[config.mk]
export PLATFORM = asap7
export DESIGN_NAME = max_unpooling_unit
export DESIGN_NICKNAME = d
export VERILOG_FILES = /design/src/rtl/max_unpooling_unit.sv
export SDC_FILE = /design/constraint.sdc
export NUM_CORES = 1
export LEC_CHECK = 0
export BUFFER_PORTS_ARGS = -buffer_cell BUFx3_ASAP7_75t_R
export CORE_MARGIN = 1
export CORE_UTILIZATION = 53
export CORNER = BC
export CTS_CLUSTER_DIAMETER = 50
export DETAILED_ROUTE_END_ITERATION = 8
export HOLD_SLACK_MARGIN = 2.0
export PLACE_DENSITY_LB_ADDON = 0.12
export SYNTH_ARGS = -nofsm -noshare
export SYNTH_HDL_FRONTEND = slang
export SYNTH_SLANG_ARGS = --single-unit
[constraint.sdc]
# times in ps, capacitances in fF
create_clock -name clk -period 220 [get_ports clk]
set_input_delay 44 -clock clk [delete_from_list [all_inputs] [get_ports clk]]
set_output_delay 44 -clock clk [all_outputs]
set_load 10 [all_outputs]
[src/rtl/max_unpooling_unit.sv]
// max_unpooling_unit: inverse of a max-pooling stage.
// Capture side scans serial windows of SIZE signed elements, tracks the argmax
// position (ties resolve to the highest position) and queues it in an index FIFO.
// Expand side takes one pooled value per queued window and emits SIZE serial
// elements: the pooled value at the recorded argmax position, zero elsewhere.
// Ports:
//   clk, rst_n                      clock (rising edge), async active-low reset
//   in_valid/in_ready/in_data       window element stream, position 0 first
//   pool_valid/pool_ready/pool_data pooled value for the oldest queued window
//   out_valid/out_ready/out_data    expanded element stream
//   out_last                        marks position SIZE-1 of each window
// Optional feature (macro MAX_UNPOOL_OCCUPANCY_EN):
//   idx_count    registered FIFO occupancy
//   ovf_blocked  sticky flag, set when in_valid is presented while in_ready=0
module max_unpooling_unit #(
  parameter int SIZE    = 4,
  parameter int I_WIDTH = 16,
  parameter int DEPTH   = 4
) (
  input  logic                      clk,
  input  logic                      rst_n,
  input  logic                      in_valid,
  output logic                      in_ready,
  input  logic signed [I_WIDTH-1:0] in_data,
  input  logic                      pool_valid,
  output logic                      pool_ready,
  input  logic signed [I_WIDTH-1:0] pool_data,
  output logic                      out_valid,
  input  logic                      out_ready,
  output logic signed [I_WIDTH-1:0] out_data,
  output logic                      out_last
`ifdef MAX_UNPOOL_OCCUPANCY_EN
  ,
  output logic [$clog2(DEPTH+1)-1:0] idx_count,
  output logic                       ovf_blocked
`endif
);

  localparam int IDX_W = $clog2(SIZE);
  localparam int PTR_W = $clog2(DEPTH);
  localparam int CNT_W = $clog2(DEPTH+1);
  localparam logic [IDX_W-1:0] LAST_POS = IDX_W'(SIZE-1);
  localparam logic [CNT_W-1:0] FULL_OCC = CNT_W'(DEPTH);

  typedef enum logic [0:0] {IDLE = 1'b0, EMIT = 1'b1} state_t;

  state_t                      state_r;
  logic [IDX_W-1:0]            ecnt_r;
  logic [IDX_W-1:0]            arg_r;
  logic signed [I_WIDTH-1:0]   max_r;
  logic [IDX_W-1:0]            mem_r [DEPTH];
  logic [PTR_W-1:0]            wptr_r;
  logic [PTR_W-1:0]            rptr_r;
  logic [CNT_W-1:0]            occ_r;
  logic [IDX_W-1:0]            ocnt_r;
  logic [IDX_W-1:0]            tgt_r;
  logic signed [I_WIDTH-1:0]   val_r;

  logic                        in_hs_s;
  logic                        push_s;
  logic                        pop_s;
  logic [IDX_W-1:0]            arg_next_s;
  logic signed [I_WIDTH-1:0]   max_next_s;
  logic [IDX_W-1:0]            ocnt_inc_s;
  logic [IDX_W-1:0]            head_s;

  // Handshakes, ready flags and the running argmax including the current element.
  always_comb begin
    // Readies depend on registered state only; a same-cycle pop cannot unblock capture.
    in_ready   = !((ecnt_r == LAST_POS) && (occ_r == FULL_OCC));
    pool_ready = (state_r == IDLE) && (occ_r != {CNT_W{1'b0}});
    in_hs_s    = in_valid && in_ready;
    push_s     = in_hs_s && (ecnt_r == LAST_POS);
    pop_s      = pool_valid && pool_ready;
    head_s     = mem_r[rptr_r];
    ocnt_inc_s = ocnt_r + IDX_W'(1);
    if (ecnt_r == {IDX_W{1'b0}}) begin
      arg_next_s = {IDX_W{1'b0}};
      max_next_s = in_data;
    end else if (in_data >= max_r) begin
      // >= makes ties move to the later position
      arg_next_s = ecnt_r;
      max_next_s = in_data;
    end else begin
      arg_next_s = arg_r;
      max_next_s = max_r;
    end
  end

  // Capture side: element counter and running max/argmax.
  always_ff @(posedge clk or negedge rst_n) begin
    if (!rst_n) begin
      ecnt_r <= {IDX_W{1'b0}};
      arg_r  <= {IDX_W{1'b0}};
      max_r  <= {I_WIDTH{1'b0}};
    end else if (in_hs_s) begin
      arg_r  <= arg_next_s;
      max_r  <= max_next_s;
      ecnt_r <= (ecnt_r == LAST_POS) ? {IDX_W{1'b0}} : (ecnt_r + IDX_W'(1));
    end
  end

  // Index FIFO: storage, wrapping pointers and registered occupancy.
  always_ff @(posedge clk or negedge rst_n) begin
    if (!rst_n) begin
      for (int i = 0; i < DEPTH; i++) begin
        mem_r[i] <= {IDX_W{1'b0}};
      end
      wptr_r <= {PTR_W{1'b0}};
      rptr_r <= {PTR_W{1'b0}};
      occ_r  <= {CNT_W{1'b0}};
    end else begin
      if (push_s) begin
        mem_r[wptr_r] <= arg_next_s;
        wptr_r        <= wptr_r + PTR_W'(1);
      end
      if (pop_s) begin
        rptr_r <= rptr_r + PTR_W'(1);
      end
      case ({push_s, pop_s})
        2'b10:   occ_r <= occ_r + CNT_W'(1);
        2'b01:   occ_r <= occ_r - CNT_W'(1);
        default: occ_r <= occ_r;
      endcase
    end
  end

  // Expand FSM with registered output beat; the next beat is precomputed on accept.
  always_ff @(posedge clk or negedge rst_n) begin
    if (!rst_n) begin
      state_r   <= IDLE;
      ocnt_r    <= {IDX_W{1'b0}};
      tgt_r     <= {IDX_W{1'b0}};
      val_r     <= {I_WIDTH{1'b0}};
      out_valid <= 1'b0;
      out_data  <= {I_WIDTH{1'b0}};
      out_last  <= 1'b0;
    end else begin
      case (state_r)
        IDLE: begin
          if (pop_s) begin
            val_r     <= pool_data;
            tgt_r     <= head_s;
            ocnt_r    <= {IDX_W{1'b0}};
            out_valid <= 1'b1;
            out_data  <= (head_s == {IDX_W{1'b0}}) ? pool_data : {I_WIDTH{1'b0}};
            out_last  <= 1'b0;  // SIZE >= 2, so position 0 is never last
            state_r   <= EMIT;
          end
        end
        EMIT: begin
          if (out_ready) begin
            if (ocnt_r == LAST_POS) begin
              out_valid <= 1'b0;
              out_data  <= {I_WIDTH{1'b0}};
              out_last  <= 1'b0;
              state_r   <= IDLE;
            end else begin
              ocnt_r   <= ocnt_inc_s;
              out_data <= (ocnt_inc_s == tgt_r) ? val_r : {I_WIDTH{1'b0}};
              out_last <= (ocnt_inc_s == LAST_POS);
            end
          end
        end
        default: begin
          state_r   <= IDLE;
          out_valid <= 1'b0;
          out_data  <= {I_WIDTH{1'b0}};
          out_last  <= 1'b0;
        end
      endcase
    end
  end

`ifdef MAX_UNPOOL_OCCUPANCY_EN
  // Occupancy is exported directly from the registered counter.
  always_comb begin
    idx_count = occ_r;
  end

  // Sticky record of any capture stall seen since reset.
  always_ff @(posedge clk or negedge rst_n) begin
    if (!rst_n) begin
      ovf_blocked <= 1'b0;
    end else if (in_valid && !in_ready) begin
      ovf_blocked <= 1'b1;
    end
  end
`endif

endmodule

[asap7_excerpts/config.mk]
# Some lines of asap7/config.mk
# The design's config.mk overrides what is set with ?=.
export DONT_USE_CELLS          = *x1p*_ASAP7* *xp*_ASAP7*
export DONT_USE_CELLS          += SDF* ICG*
export IO_PLACER_H             ?= M4
export IO_PLACER_V             ?= M5
export PLACE_DENSITY ?= 0.60
export MIN_ROUTING_LAYER       ?= M2
export MIN_CLK_ROUTING_LAYER   ?= M4
export MAX_ROUTING_LAYER       ?= M7
[asap7_excerpts/tech.lef]
# Some lines of asap7/lef/asap7_tech_1x_201209.lef
LAYER M2
  TYPE ROUTING ;
  DIRECTION HORIZONTAL ;
  WIDTH 0.018 ;
  PITCH 0.045 0.036 ;
END M2
LAYER M3
  TYPE ROUTING ;
  DIRECTION VERTICAL ;
  PITCH 0.036 ;
  WIDTH 0.018 ;
END M3
LAYER M4
  TYPE ROUTING ;
  DIRECTION HORIZONTAL ;
  PITCH 0.048 ;
  WIDTH 0.024 ;
END M4
LAYER M5
  TYPE ROUTING ;
  DIRECTION VERTICAL ;
  PITCH 0.048 ;
  WIDTH 0.024 ;
END M5
LAYER M6
  TYPE ROUTING ;
  DIRECTION HORIZONTAL ;
  PITCH 0.064 ;
  WIDTH 0.032 ;
END M6
LAYER M7
  TYPE ROUTING ;
  DIRECTION VERTICAL ;
  PITCH 0.064 ;
  WIDTH 0.032 ;
  TYPE ROUTING ;
  DIRECTION VERTICAL ;
END M7
# Some lines of asap7/lef/asap7sc7p5t_28_R_1x_220121a.lef
SITE asap7sc7p5t
  CLASS CORE ;
  SIZE 0.054 BY 0.270 ;
END asap7sc7p5t
[asap7_excerpts/setRC.tcl]
# Some lines of asap7/setRC.tcl
# Resistance in kohm and capacitance in fF, per um of wire. Final timing uses extracted values instead.
set_layer_rc -layer M2 -resistance 4.62311E-02 -capacitance 1.84542E-01
set_layer_rc -layer M3 -resistance 3.63251E-02 -capacitance 1.53955E-01
set_layer_rc -layer M4 -resistance 2.03083E-02 -capacitance 1.89434E-01
set_layer_rc -layer M5 -resistance 1.93005E-02 -capacitance 1.71593E-01
set_layer_rc -layer M6 -resistance 1.18619E-02 -capacitance 1.76146E-01
set_layer_rc -layer M7 -resistance 1.25311E-02 -capacitance 1.47030E-01
set_wire_rc -signal -resistance 3.23151E-02 -capacitance 1.73323E-01
set_wire_rc -clock -resistance 5.13971E-02 -capacitance 1.44549E-01
[asap7_excerpts/cells.lib]
/* Excerpt of the cell library that the flow read, with its values unchanged. It holds, for a
   selection of cell families, the type with the most total area after synthesis of the first run.
   It also covers part of the worst setup path after layout of the first run. Delay tables are given
   for some arcs of that path, cut to the rows and columns near its slews and loads. Where several
   tables fit an arc's edges, the slowest sets its delay; tables that set no delay on this path are
   left out. Further tables are examples, with their first few index points only. Units and nominal
   conditions, the same in each file, are given once. Other cells, attributes and tables are
   omitted. */
/* asap7/lib/NLDM/asap7sc7p5t_AO_RVT_FF_nldm_211120.lib.gz */
library (asap7sc7p5t_AO_RVT_FF_nldm_211120) {
  delay_model : table_lookup;
  capacitive_load_unit (1,ff);
  leakage_power_unit : "1pW";
  time_unit : "1ps";
  voltage_unit : "1V";
  nom_temperature : 0;
  nom_voltage : 0.77;
  operating_conditions (PVT_0P77V_0C) {
    process : 1;
    temperature : 0;
    voltage : 0.77;
  }
  lu_table_template (delay_template_7x7_x1) {
    variable_1 : input_net_transition;
    variable_2 : total_output_net_capacitance;
  }
  power_lut_template (power_template_7x7_x1) {
    variable_1 : input_transition_time;
    variable_2 : total_output_net_capacitance;
  }
  cell (AO211x2_ASAP7_75t_R) {
    area : 0.23328;
    leakage_power () {
      value : 124.736;
    }
    pin (Y) {
      direction : output;
      function : "(A1 * A2) + (B) + (C)";
      internal_power () {
        related_pin : "C";
        when : "(!A1 * !A2 * !B)";
        rise_power (power_template_7x7_x1) {
          index_1 ("5, 10");
          index_2 ("1.44, 2.88");
          values ( \
            "0.190729, 0.200096", \
            "0.179687, 0.188369" \
          );
        }
      }
    }
    pin (A1) {
      direction : input;
      capacitance : 0.99904;
      rise_capacitance : 0.983469;
      fall_capacitance : 0.99904;
    }
    pin (A2) {
      direction : input;
      capacitance : 0.946684;
      rise_capacitance : 0.937693;
      fall_capacitance : 0.946684;
    }
    pin (B) {
      direction : input;
      capacitance : 0.903784;
      rise_capacitance : 0.888468;
      fall_capacitance : 0.903784;
    }
    pin (C) {
      direction : input;
      capacitance : 0.944065;
      rise_capacitance : 0.944065;
      fall_capacitance : 0.942056;
    }
  }
  cell (AOI221x1_ASAP7_75t_R) {
    area : 0.20412;
    pin (Y) {
      direction : output;
      function : "(!A1 * !B1 * !C) + (!A1 * !B2 * !C) + (!A2 * !B1 * !C) + (!A2 * !B2 * !C)";
      timing () {
        related_pin : "B2";
        timing_sense : negative_unate;
        timing_type : combinational;
        when : "(A1 * !A2 * B1 * !C)";
        cell_fall (delay_template_7x7_x1) {
          index_1 ("10, 20");
          index_2 ("1.44, 2.88");
          values ( \
            "14.0732, 19.9878", \
            "15.9375, 21.9005" \
          );
        }
      }
    }
    pin (A1) {
      direction : input;
      capacitance : 0.975663;
      rise_capacitance : 0.958602;
      fall_capacitance : 0.975663;
    }
    pin (A2) {
      direction : input;
      capacitance : 0.929709;
      rise_capacitance : 0.919729;
      fall_capacitance : 0.929709;
    }
    pin (B1) {
      direction : input;
      capacitance : 0.978058;
      rise_capacitance : 0.962469;
      fall_capacitance : 0.978058;
    }
    pin (B2) {
      direction : input;
      capacitance : 0.937198;
      rise_capacitance : 0.927948;
      fall_capacitance : 0.937198;
    }
    pin (C) {
      direction : input;
      capacitance : 0.953341;
      rise_capacitance : 0.953341;
      fall_capacitance : 0.952166;
    }
  }
}
/* asap7/lib/NLDM/asap7sc7p5t_INVBUF_RVT_FF_nldm_220122.lib.gz */
library (asap7sc7p5t_INVBUF_RVT_FF_nldm_211120) {
  cell (INVx1_ASAP7_75t_R) {
    area : 0.04374;
    leakage_power () {
      value : 32.6162;
    }
    pin (Y) {
      direction : output;
      function : "!A";
    }
    pin (A) {
      direction : input;
      capacitance : 0.683716;
      rise_capacitance : 0.683678;
      fall_capacitance : 0.683716;
    }
  }
}
/* asap7/lib/NLDM/asap7sc7p5t_OA_RVT_FF_nldm_211120.lib.gz */
library (asap7sc7p5t_OA_RVT_FF_nldm_211120) {
  cell (OA21x2_ASAP7_75t_R) {
    area : 0.10206;
    leakage_power () {
      value : 118.393;
    }
    pin (Y) {
      direction : output;
      function : "(A1 * B) + (A2 * B)";
    }
    pin (A1) {
      direction : input;
      capacitance : 0.618357;
      rise_capacitance : 0.61012;
      fall_capacitance : 0.618357;
    }
    pin (A2) {
      direction : input;
      capacitance : 0.64849;
      rise_capacitance : 0.64849;
      fall_capacitance : 0.648421;
    }
    pin (B) {
      direction : input;
      capacitance : 0.636321;
      rise_capacitance : 0.636321;
      fall_capacitance : 0.629252;
    }
  }
}
/* asap7/lib/NLDM/asap7sc7p5t_SIMPLE_RVT_FF_nldm_211120.lib.gz */
library (asap7sc7p5t_SIMPLE_RVT_FF_nldm_250407) {
  lu_table_template (delay_template_7x7) {
    variable_1 : input_net_transition;
    variable_2 : total_output_net_capacitance;
  }
  cell (AND5x2_ASAP7_75t_R) {
    area : 0.2916;
    pin (Y) {
      direction : output;
      function : "(A * B * C * D * E)";
      timing () {
        related_pin : "E";
        timing_sense : positive_unate;
        timing_type : combinational;
        cell_rise (delay_template_7x7) {
          index_1 ("5, 10");
          index_2 ("5.76, 11.52");
          values ( \
            "35.9003, 44.987", \
            "36.7176, 45.8078" \
          );
        }
      }
    }
    pin (A) {
      direction : input;
      capacitance : 1.08663;
      rise_capacitance : 1.08328;
      fall_capacitance : 1.08663;
    }
    pin (B) {
      direction : input;
      capacitance : 1.0386;
      rise_capacitance : 1.0386;
      fall_capacitance : 1.00759;
    }
    pin (C) {
      direction : input;
      capacitance : 1.07039;
      rise_capacitance : 1.07039;
      fall_capacitance : 1.03911;
    }
    pin (D) {
      direction : input;
      capacitance : 1.03709;
      rise_capacitance : 1.03709;
      fall_capacitance : 1.00225;
    }
    pin (E) {
      direction : input;
      capacitance : 1.02537;
      rise_capacitance : 1.02537;
      fall_capacitance : 0.990492;
    }
  }
  cell (NOR2x1_ASAP7_75t_R) {
    area : 0.08748;
    cell_leakage_power : 45.8729;
    leakage_power () {
      value : 45.8729;
    }
    pin (Y) {
      direction : output;
      function : "(!A * !B)";
    }
    pin (A) {
      direction : input;
      capacitance : 1.08944;
      rise_capacitance : 1.05275;
      fall_capacitance : 1.08944;
    }
    pin (B) {
      direction : input;
      capacitance : 1.10419;
      rise_capacitance : 1.10419;
      fall_capacitance : 1.10223;
    }
  }
  cell (OR2x2_ASAP7_75t_R) {
    area : 0.08748;
    pin (Y) {
      direction : output;
      function : "(A) + (B)";
      timing () {
        related_pin : "B";
        timing_sense : positive_unate;
        timing_type : combinational;
        cell_rise (delay_template_7x7) {
          index_1 ("10, 20, 40");
          index_2 ("1.44, 2.88");
          values ( \
            "15.043, 17.3886", \
            "17.8193, 20.1622", \
            "21.6832, 24.0893" \
          );
        }
      }
    }
    pin (A) {
      direction : input;
      capacitance : 0.574119;
      rise_capacitance : 0.561511;
      fall_capacitance : 0.574119;
    }
    pin (B) {
      direction : input;
      capacitance : 0.572042;
      rise_capacitance : 0.572042;
      fall_capacitance : 0.571471;
    }
  }
}
/* asap7/lib/NLDM/asap7sc7p5t_SEQ_RVT_FF_nldm_220123.lib */
library (asap7sc7p5t_SEQ_RVT_FF_nldm_220123) {
  lu_table_template (delay_template_7x7) {
    variable_1 : input_net_transition;
    variable_2 : total_output_net_capacitance;
  }
  power_lut_template (passive_power_template_7x1) {
    variable_1 : input_transition_time;
  }
  cell (DFFASRHQNx1_ASAP7_75t_R) {
    area : 0.37908;
    leakage_power () {
      value : 190.671;
    }
    pin (QN) {
      direction : output;
      function : "IQN";
      timing () {
        related_pin : "CLK";
        timing_sense : non_unate;
        timing_type : rising_edge;
        cell_rise (delay_template_7x7) {
          index_1 ("10, 20");
          index_2 ("0.72, 1.44, 2.88, 5.76");
          values ( \
            "38.459, 42.001, 47.8334, 57.5094", \
            "41.1668, 44.7092, 50.5411, 60.2201" \
          );
        }
      }
    }
    pin (CLK) {
      direction : input;
      capacitance : 0.503152;
      rise_capacitance : 0.503152;
      fall_capacitance : 0.502958;
      internal_power () {
        when : "(!D * !RESETN * !SETN * !QN)";
        rise_power (passive_power_template_7x1) {
          index_1 ("5, 10, 20");
          values ( \
            "0.3345, 0.32966, 0.324972" \
          );
        }
      }
    }
    pin (D) {
      direction : input;
      capacitance : 0.623429;
      rise_capacitance : 0.623429;
      fall_capacitance : 0.620511;
    }
    pin (RESETN) {
      direction : input;
      capacitance : 0.802909;
      rise_capacitance : 0.802909;
      fall_capacitance : 0.800303;
    }
    pin (SETN) {
      direction : input;
      capacitance : 1.16446;
      rise_capacitance : 1.16211;
      fall_capacitance : 1.16446;
    }
    ff (IQN,IQNN) {
      clear : "!SETN";
      clocked_on : "CLK";
      next_state : "!D";
      preset : "!RESETN";
    }
  }
}
=== The excerpt's cells in the synthesized netlist of the first run ===
{| class="wikitable"
|+ Instances and area
! library cell !! number !! area of all instances (um^2)
|-
| DFFASRHQNx1 || 74 || 28.052
|-
| AO211x2 || 17 || 3.966
|-
| INVx1 || 71 || 3.106
|-
| NOR2x1 || 34 || 2.974
|-
| OA21x2 || 25 || 2.552
|-
| OR2x2 || 6 || 0.525
|-
| AOI221x1 || 1 || 0.204
|-
| types not in the excerpt (31) || 178 || 19.391
|-
| all cells || 406 || 60.769
|}

=== Worst setup path after layout of the first run, arc by arc ===
Loads are pin plus wire capacitance. Wire resistance can move a delay away from a plain table lookup.

* Kind: reg-to-reg
* Launch clock arrival: 47.1 ps

{| class="wikitable"
|+ Arc by arc
! library cell !! arc !! edge in and out !! input wire delay (ps) !! input slew (ps) !! fanout !! load capacitance (fF) !! cell delay (ps) !! arrival at the output (ps)
|-
| DFFASRHQNx1 || CLK to QN || rise to rise || 0.0 || 18.1 || 3 || 2.77 || 49.4 || 96.5
|-
| OR2x2 || B to Y || rise to rise || 0.3 || 27.0 || 2 || 1.79 || 19.7 || 116.6
|-
| AND5x2 || E to Y || rise to rise || 0.1 || 9.3 || 2 || 1.54 || 29.9 || 146.6
|-
| AND4x1 || A to Y || rise to rise || 0.1 || 12.3 || 1 || 1.07 || 22.2 || 168.9
|-
| AOI221x1 || B2 to Y || rise to fall || 0.1 || 12.4 || 2 || 2.42 || 18.5 || 187.5
|-
| BUFx6f || A to Y || fall to fall || 0.2 || 32.7 || 3 || 4.14 || 19.8 || 207.5
|-
| AOI21x1 || A1 to Y || fall to rise || 0.4 || 8.2 || 1 || 1.35 || 9.4 || 217.3
|-
| BUFx6f || A to Y || rise to rise || 0.0 || 18.0 || 16 || 13.48 || 19.4 || 236.7
|-
| OA21x2 || A2 to Y || rise to rise || 2.9 || 20.1 || 1 || 0.73 || 18.1 || 257.7
|}

* Arrival time: 257.7 ps
* Data required time: 253.4 ps
* Setup slack: -4.3 ps

==> flow_summary.yaml, run 1 <==
run_status:
  status: "finished with violations"
  violations: "setup timing"
setup_path:
  r2r-end: "max_r[15]$_DFFE_PN0P_"
  cp-endpoint: "max_r[15]$_DFFE_PN0P_"
  max_stage_delay_ps: 49
  r2r_start: "max_r[12]$_DFFE_PN0P_"
  path_cells: "OR2x2 > AND5x2 > AND4x1 > AOI221x1 > BUFx6f > AOI21x1 > BUFx6f > OA21x2"
  worst_setup_path_end_kind: "flop"
  ff2ff_setup_slack_ps: -4
  crit_type: "flop to flop"
  worst_r2r_path_depth: 8
  crit_slowest_cell: "DFFASRHQNx1"
  required_ps: 253
  cp.arrival_ps: 258
  critPathMaxFanout: 16
  critPathLaunchType: "flop"
  crit_top_cell: "BUFx6f"
  crit_start: "max_r[12]$_DFFE_PN0P_"
route:
  vias: 4051
  drtIter0Drc: 91
  drt-wirelength-per-cell_um: 1.61
  routed-wl-m4_um: 79
  wl_m2_um: 408
  drtAntennaViolNets: 0
  wl_m3_um: 501
  vias_per_cell: 6.39
  dr.pass1.iters: 4
  drt_wl_total_um: 1020
  drc: 0
yosys:
  netlist.area_leader.share_pct: 46.2
  ys_top_cells_by_area: "DFFASRHQNx1 (46%), AO211x2 (6.5%), AO21x1 (5.5%)"
  synth-seq-cells: 74
  synthesis.area_um2: 60.8
  avgSynthCellArea_um2: 0.150
  synthFlopType: "DFFASRHQNx1"
  ys_warn_count: 1
  synth_largest_area_cell: "DFFASRHQNx1"
  syn_inst: 406
  synthArstFlopShare_pct: 100
  yosysUniqueCellTypes: 38
  seq_area_frac_synth_pct: 46.2
run:
  drv_cap: 0
sta:
  worst_pin_slew_ps: 92.2
  setup_ws_ps: -4.29
  finalHoldViolCount: 0
  finalSetupViolations: 24
  slew_viol_final: 0
  rsz0062_at_grt: "yes"
  fin_crit_sh_pct: 102
  fmax_ghz: 4.46
  max-slew-margin-rel_pct: 71.2
  period_needed_ps: 224
  finClkSkew_ps: 3.07
grt:
  gr-total-overflow: 0
  grt_pass1_vias: 3832
  grt_pass1_wl_um: 1700
  grt_max_degree: 38
  grt.total_usage_pct: 7.90
power:
  p_leak_nw: 36.4
  netSwitchingFraction_pct: 40.0
  ir_drop_uv: 16400
  seqPwrFrac_pct: 34.5
  p_sw_mw: 1.26
  combPwrFrac_pct: 51.3
  p_per_area_nw_per_um2: 42000
  power.share.clock_pct: 14.2
  p_int_mw: 1.88
die:
  row_count: 39
  dieArea_um2: 161
  start_util_pct: 54.2
  die_width_um: 12.7
  die_h_um: 12.7
  io_pins: 57
  core_um2: 112
cts:
  numCtsBuffers: 9
  cts_tree: "done"
  cts.path.max_buffers: 2
  clk_pin_slew_ps: 18
  htreeDepth: 3
  clkLatencyLatePin_ps: 47
  clkSinkCount: 74
  root_buffer: "BUFx4"
place:
  io_buffers: 56
  gp_congestion: 0.534
  hpwlAfterDp_um: 726
  dp_cells: 614
final_layout:
  drive_gt1_share_pct: 33.6
  finalNonFillerCells: 634
  num_antenna_cells: 0
  areaGrowthSynthToFinish_pct: 23.1
  final_core_util_pct: 66.8
  fin_nets: 588
worst_hold_path:
  hp-class: "input port to async pin"
## cell families after synthesis
group / after synthesis / share of synthesized area (%)
AO/OA/AOI/OAI: 132 / 28.0
buffers and inverters: 97 / 8.73
AND/OR/NAND/NOR: 87 / 13.1
flip-flops: 74 / 46.2
XOR/XNOR: 14 / 3.77
adder cells (fa/ha/maj): 1 / 0.216
other: 1 / 0.0720
## worst min-delay path by stage
stage                     slack [ps]                     to
after detailed placement          39   mem_r[4]$_DFFE_PN0P_
after floorplan                   27   arg_r[0]$_DFFE_PN0P_
after global placement            38   out_last$_DFFE_PN0P_
after CTS                          7   val_r[1]$_DFFE_PN0P_
after global routing               5  val_r[10]$_DFFE_PN0P_
final                              5      state_r$_DFF_PN0_
## stage by stage
stage	cell area (um2)	setup TNS [ps]	hold slack [ps]	power [mW]	setup slack (ps)
final	74.8	-57.1	4.87	3.14	-4.29
after floorplan	64.1	-35.5	27.1	2.41	-3.48
after CTS	74.7	-18.9	7.05	3.15	-1.80
after global placement	71.8	-192	38.1	2.65	-11.1
after detailed placement	71.8	-225	38.7	2.67	-12.3
after global routing	74.8	-221	5.42	3.25	-10.2
## worst max-delay path, delay by kind of cell (launching register included)
family / cells / cell delay, ps
AND/OR/NAND/NOR: 3 / 72
buffers and inverters: 2 / 39
flip-flops: 1 / 49
AO/OA/AOI/OAI: 3 / 46
## Yosys cell counts, types with 7 or more instances
| library cell | number |
|---|---|
| AO211x2 | 17 |
| AO21x1 | 38 |
| BUFx2 | 14 |
| BUFx3 | 9 |
| DFFASRHQNx1 | 74 |
| INVx1 | 71 |
| NAND2x1 | 17 |
| NOR2x1 | 34 |
| OA211x2 | 9 |
| OA21x2 | 25 |
| OAI22x1 | 16 |
| OR3x1 | 7 |
| XNOR2x2 | 8 |
## final cells by class
cell class                 count  area [um2]
fill                         630        37.2
tap                           78        2.27
clock buffer                  15        2.20
timing repair buffer          87        8.12
inverter                      71        3.11
tie                           74        3.24
multi-input combinational    234        27.7
clock inverter                 1       0.102
sequential                    74        28.1
## routing by layer
layer  track usage [%]  part of all wire [%]
M6                   0                     0
M7                   0                     0
M4                2.61                   7.7
M5                2.70                   3.2
M3                15.8                    49
M2                17.8                    40
## power by group through the flow
stage	logic (mW)	registers [mW]	clock network (mW)
2_1_floorplan	1.34	1.07	0
3_3_place_gp	1.56	1.10	0
3_5_place_dp	1.57	1.10	0
4_1_cts	1.61	1.09	0.450
5_1_grt	1.68	1.10	0.465
6_report	1.61	1.08	0.446
## registers in the layout (all words and copies together), names as in the netlist, 2 cells and up
register	flops
arg_r	2
ecnt_r	2
max_r	16
mem_r	8
occ_r	3
ocnt_r	2
out_data	16
rptr_r	2
tgt_r	2
val_r	16
wptr_r	2
## cells in the final DEF (no fill, tap or decap), types with 2 or more instances in the layout
cell type / count
AND2x2: 5
AND3x1: 6
AND4x1: 3
AO211x2: 17
AO21x1: 38
AO22x1: 4
AO32x1: 2
AOI21x1: 5
AOI22x1: 6
BUFx12: 4
BUFx3: 77
BUFx4: 9
BUFx6f: 9
BUFx8: 2
DFFASRHQNx1: 74
INVx1: 71
NAND2x1: 16
NOR2x1: 34
OA211x2: 9
OA21x2: 25
OA22x2: 4
OAI21x1: 2
OAI22x1: 16
OR2x2: 5
OR3x1: 7
OR4x1: 2
OR5x1: 3
TIEHIx1: 74
XNOR2x2: 8
XOR2x1: 3
XOR2x2: 3
## what timing repair did
item                                    CTS  global route
hold buffers                              0             0
resized for setup                         5             0
endpoints found under the setup margin   25            27
setup buffers                             2             1
pin swaps                                 0             5
cloned                                    1             0
Power figures use the tool's default switching activity.
==> run 2: changes to the inputs <==
- CORE_ASPECT_RATIO: unset -> 0.8
- CORE_MARGIN: 1 -> 1.5
==> run 2 against run 1 <==
- the flow still finishes with violations (setup timing)
- cell count decreased by 0.16%
- critical path depth unchanged
- clock skew increased by 0.35 ps
- largest cell class unchanged
- highest routed layer unchanged
- register-to-register slack about the same
- combinational power about the same
- worst hold slack got worse by 4.0 ps
- flip-flop and latch count unchanged
==> flow_summary.yaml, run 2 (same netlist as run 1, synthesis figures left out) <==
place:
  pre_cts_slack_ps: -9.95
  gp_congestion: 0.517
  hpwlAfterDp_um: 813
  io_buffers: 56
die:
  row_count: 35
  start_util_pct: 53.9
  dieArea_um2: 188
  core_um2: 113
  die_h_um: 12.6
  die_width_um: 15.0
  io_pins: 57
sta:
  finalSetupViolations: 18
  rsz0062_at_grt: "yes"
  fmax_ghz: 4.44
  period_needed_ps: 225
  max-slew-margin-rel_pct: 54.3
  slew_viol_final: 0
  finalHoldViolCount: 0
  worst_pin_slew_ps: 146
  finClkSkew_ps: 3.41
  setup_ws_ps: -5.45
  fin_crit_sh_pct: 102
grt:
  grt_use_m3_pct: 13.2
  grtUsagem2_pct: 17.5
  grt.total_usage_pct: 7.16
  grt_pass1_vias: 3824
  use_m4_pct: 2.21
  grt_max_degree: 47
  grt_pass1_wl_um: 1810
  gr-total-overflow: 0
  top_usage_layer: "M2"
setup_path:
  worst_setup_path_end_kind: "flop"
  crit_slowest_cell: "DFFASRHQNx1"
  crit_type: "flop to flop"
  path_cells: "AO22x1 > AO222x2 > AO21x1 > AOI221x1 > BUFx3 > BUFx3 > AO211x2 > OA21x2"
  max_stage_delay_ps: 50
  cp.arrival_ps: 258
  critical_path.top_delay_family: "compound AO/OA/AOI/OAI gates"
  required_ps: 252
  critPathLaunchType: "flop"
  cp.buffers_inverters: 2
  critPathMaxFanout: 5
  crit_top_cell: "BUFx3"
route:
  dr.pass1.iters: 3
  drtIter0Drc: 128
  vias_per_cell: 6.43
  drc: 0
  drt_wl_total_um: 1090
  vias: 4068
  drt-wirelength-per-cell_um: 1.72
  drtAntennaViolNets: 0
run_status:
  violations: "setup timing"
  status: "finished with violations"
cts:
  clkSinkCount: 74
  clk_pin_slew_ps: 16
  root_buffer: "BUFx4"
  htreeDepth: 3
  numCtsBuffers: 9
  cts.path.max_buffers: 2
  clkLatencyLatePin_ps: 47
  hold_buffers: 0
  cts_tree: "done"
power:
  power.share.clock_pct: 11.6
  combPwrFrac_pct: 53.3
  p_per_area_nw_per_um2: 41300
  p_int_mw: 1.82
  seqPwrFrac_pct: 35.2
  power_mw: 3.09
  p_leak_nw: 36.3
  p_sw_mw: 1.26
  netSwitchingFraction_pct: 40.9
  ir_drop_uv: 10500
final_layout:
  layout_commonest_cell: "BUFx3"
  drive_gt1_share_pct: 34.6
  final_core_util_pct: 66.2
  top_regs: "max_r x16, out_data x16, val_r x16"
  num_antenna_cells: 0
  layout_common_cells: "BUFx3 (86), DFFASRHQNx1 (74), TIEHIx1 (74), INVx1 (71), AO21x1 (38)"
  areaGrowthSynthToFinish_pct: 22.9
  nFillCells: 586
  fin_nets: 595
run:
  drv_cap: 0
worst_hold_path:
  hp-class: "input port to async pin"
## run 2: cell types whose count changed in the layout (fill, tap and decap cells not counted), sizes merged
cell / previous run / this run
BUF: 102 / 109
## run 2: power groups by stage
| stage | clock network, mW | registers (mW) | logic [mW] |
|---|---|---|---|
| floorplan | 0 | 1.07 | 1.34 |
| global placement | 0 | 1.10 | 1.56 |
| detailed placement | 0 | 1.10 | 1.58 |
| CTS | 0.362 | 1.09 | 1.62 |
| global route | 0.377 | 1.10 | 1.71 |
| finish | 0.357 | 1.09 | 1.64 |
## run 2: final cells by class
| class | count | area (um2) | area share [%] |
|---|---|---|---|
| tap | 70 | 2.04 | 2.73 |
| multi-input combinational | 234 | 27.8 | 37.3 |
| clock buffer | 15 | 1.72 | 2.30 |
| timing repair buffer | 94 | 8.62 | 11.5 |
| clock inverter | 1 | 0.0729 | 0.0976 |
| sequential | 74 | 28.1 | 37.6 |
| tie | 74 | 3.24 | 4.33 |
| inverter | 71 | 3.11 | 4.16 |
## run 2: routing by layer
| layer | vias up | wire length, um |
|---|---|---|
| M1 | 1585 | - |
| M5 | 0 | 44 |
| M2 | 2243 | 450 |
| M7 | - | 0 |
| M3 | 193 | 508 |
| M4 | 47 | 83 |
| M6 | 0 | 0 |
## run 2: path summary, 6_finish.rpt
path / startpoint / cells after the start / endpoint / slack [ps]
worst max-delay path: max_r[5]$_DFFE_PN0P_ / 8 / max_r[15]$_DFFE_PN0P_ / -5
worst min-delay path: rst_n / 1 / max_r[4]$_DFFE_PN0P_ / 0.8
worst max register to register: max_r[5]$_DFFE_PN0P_ / 8 / max_r[15]$_DFFE_PN0P_ / -5
worst min register to register: mem_r[4]$_DFFE_PN0P_ / 1 / mem_r[4]$_DFFE_PN0P_ / 39
max in group asynchronous: rst_n / 2 / occ_r[2]$_DFFE_PN0P_ / 132
min in group clk: pool_data[13] / 2 / val_r[13]$_DFFE_PN0P_ / 9
## run 2: stage by stage
step,hold slack (ps),cell area (um2),instances,setup TNS [ps]
global placement,38.0,71.8,611,-150
finish,0.847,74.7,633,-73.1
floorplan,27.1,64.1,479,-35.5
CTS,7.65,74.3,631,-45.4
detailed placement,38.7,71.8,611,-167
global route,4.48,74.7,633,-210
## run 2: timing repair
action / CTS / global route
setup buffers: 2 / 1
cloned: 2 / 1
setup endpoints to repair: 21 / 27
pin swaps: 0 / 7
resized for setup: 8 / 4
## run 2: worst register-to-register path: stages (launching register included)
cell and delay, ps:
DFFASRHQNx1 50, AO22x1 24, AO222x2 30, AO21x1 19
AOI221x1 14, BUFx3 20, BUFx3 19, AO211x2 21
OA21x2 16
==> run 3: changes to the inputs <==
- SETUP_SLACK_MARGIN: unset -> 40.0
- SKIP_LAST_GASP: unset -> 1
==> run 3 against run 2 <==
- the run still ends with setup timing unresolved
- power is 2.8% higher
- flip-flop and latch count stayed put
- sequential share of layout area is 0.57 points lower
- count of clock-buffer cells in the layout is 2 lower
- critical path type unchanged
- critical endpoint is now max_r[8]$_DFFE_PN0P_
==> flow_summary.yaml, run 3 (same netlist as run 1, synthesis figures left out) <==
setup_path:
  path_cells: "OR2x2 > AND5x2 > AND4x1 > AOI221x1 > BUFx6f > AOI21x1 > BUFx3 > OA21x2"
  crit_cells: 8
  critPathMaxFanout: 5
  cp.arrival_ps: 260
  crit_slowest_cell: "DFFASRHQNx1"
  critical_path.top_delay_family: "simple AND/OR/NAND/NOR gates"
  cp.buffers_inverters: 2
  max_stage_delay_ps: 50
  critPathLaunchType: "flop"
  worst_setup_path_end_kind: "flop"
  required_ps: 253
  worst_r2r_path_depth: 8
  crit_type: "flop to flop"
die:
  die_width_um: 15.0
  io_pins: 57
  die_h_um: 12.6
  row_count: 35
  core_um2: 113
  dieArea_um2: 188
  start_util_pct: 53.9
sta:
  fmax_ghz: 4.42
  period_needed_ps: 226
  max-slew-margin-rel_pct: 71.2
  finClkSkew_ps: 3.18
  slew_viol_final: 0
  setup_ws_ps: -6.19
  rsz0062_at_grt: "yes"
  fin_crit_sh_pct: 103
  finalSetupViolations: 26
  finalHoldViolCount: 0
  hold_slack_ps: 8.07
  worst_pin_slew_ps: 92.2
final_layout:
  layout_commonest_cell: "BUFx3"
  final_core_util_pct: 67.2
  finalNonFillerCells: 642
  drive_gt1_share_pct: 35.8
  fin_nets: 604
  layout_common_cells: "BUFx3 (90), DFFASRHQNx1 (74), TIEHIx1 (74), INVx1 (71), AO21x1 (38)"
  num_antenna_cells: 0
  top_regs: "max_r x16, out_data x16, val_r x16"
  areaGrowthSynthToFinish_pct: 24.8
  nFillCells: 600
grt:
  gr-total-overflow: 0
  grt_pass1_wl_um: 1860
  grt_pass1_vias: 3923
  grt_max_degree: 36
  grt.total_usage_pct: 7.39
route:
  vias_per_cell: 6.70
  dr.pass1.iters: 4
  drtIter0Drc: 87
  drc: 0
  vias: 4300
  drt-wirelength-per-cell_um: 1.76
  drtAntennaViolNets: 0
  drt_wl_total_um: 1130
cts:
  clkLatencyLatePin_ps: 47
  htreeDepth: 3
  numCtsBuffers: 9
  clkSinkCount: 74
  cts_tree: "done"
  root_buffer: "BUFx4"
  cts.path.max_buffers: 2
  clk_pin_slew_ps: 19
power:
  power_mw: 3.17
  ir_drop_uv: 10300
  p_leak_nw: 37.5
  p_per_area_nw_per_um2: 41800
place:
  gp_congestion: 0.526
  pre_cts_slack_ps: -12.9
  dp_cells: 609
  hpwlAfterDp_um: 794
  io_buffers: 56
run:
  drv_cap: 0
worst_hold_path:
  hold_depth: 2
  hp-class: "input port to flop"
run_status:
  status: "finished with violations"
  violations: "setup timing"
[run 3: cell types whose count changed in the layout (fill, tap and decap cells not counted), sizes merged]
cell / change
BUF: +7
INV: +2
[run 3: metrics by stage]
stage               TNS (ps)  cell area, um2
finish                 -92.0            75.8
global route            -249            75.8
CTS                    -58.9            75.4
detailed placement      -195            71.9
global placement        -169            71.9
floorplan              -35.4            64.7
[run 3: final timing paths]
path | slack [ps] | startpoint | end
max | -6 | max_r[12]$_DFFE_PN0P_ | max_r[8]$_DFFE_PN0P_
min | 8 | pool_data[14] | val_r[14]$_DFFE_PN0P_
max reg2reg | -6 | max_r[12]$_DFFE_PN0P_ | max_r[8]$_DFFE_PN0P_
min reg2reg | 38 | out_last$_DFFE_PN0P_ | out_last$_DFFE_PN0P_
max in group asynchronous | 138 | rst_n | out_data[4]$_DFFE_PN0P_
min in group asynchronous | 14 | rst_n | max_r[3]$_DFFE_PN0P_
[run 3: layout make-up]
type                            instances  area, um2  area share, %
Sequential cell                        74       28.1           37.0
Clock buffer                           13       1.63           2.15
Clock inverter                          3      0.233          0.308
Tie cell                               74       3.24           4.27
Inverter                               71       3.11           4.10
Tap cell                               70       2.04           2.69
Multi-Input combinational cell        234       27.8           36.7
Timing Repair Buffer                  103       9.70           12.8
[run 3: power by group]
group          total [mW]  switching (mW)  internal (mW)
registers            1.07           0.212          0.858
logic                1.73           0.897          0.833
clock network       0.372           0.180          0.192
[run 3: what timing repair did]
action,CTS,global route
gates resized for setup,16,0
setup endpoints to repair,50,48
pin swaps,7,5
setup buffers,8,4
endpoints found under the hold margin,0,2
gates cloned,4,0
hold buffers,0,1
[run 3: layer usage]
metal  vias to the layer above  global-route usage, %  wire, um  share of wire [%]
M7                           -                      0         0                  0
M6                           0                      0         0                  0
M5                           0                   2.14        39                3.5
M4                          47                   2.30        93                8.2
M3                         231                   13.9       538                 48
M2                        2416                   18.0       457                 41
M1                        1606                      -         -                  -
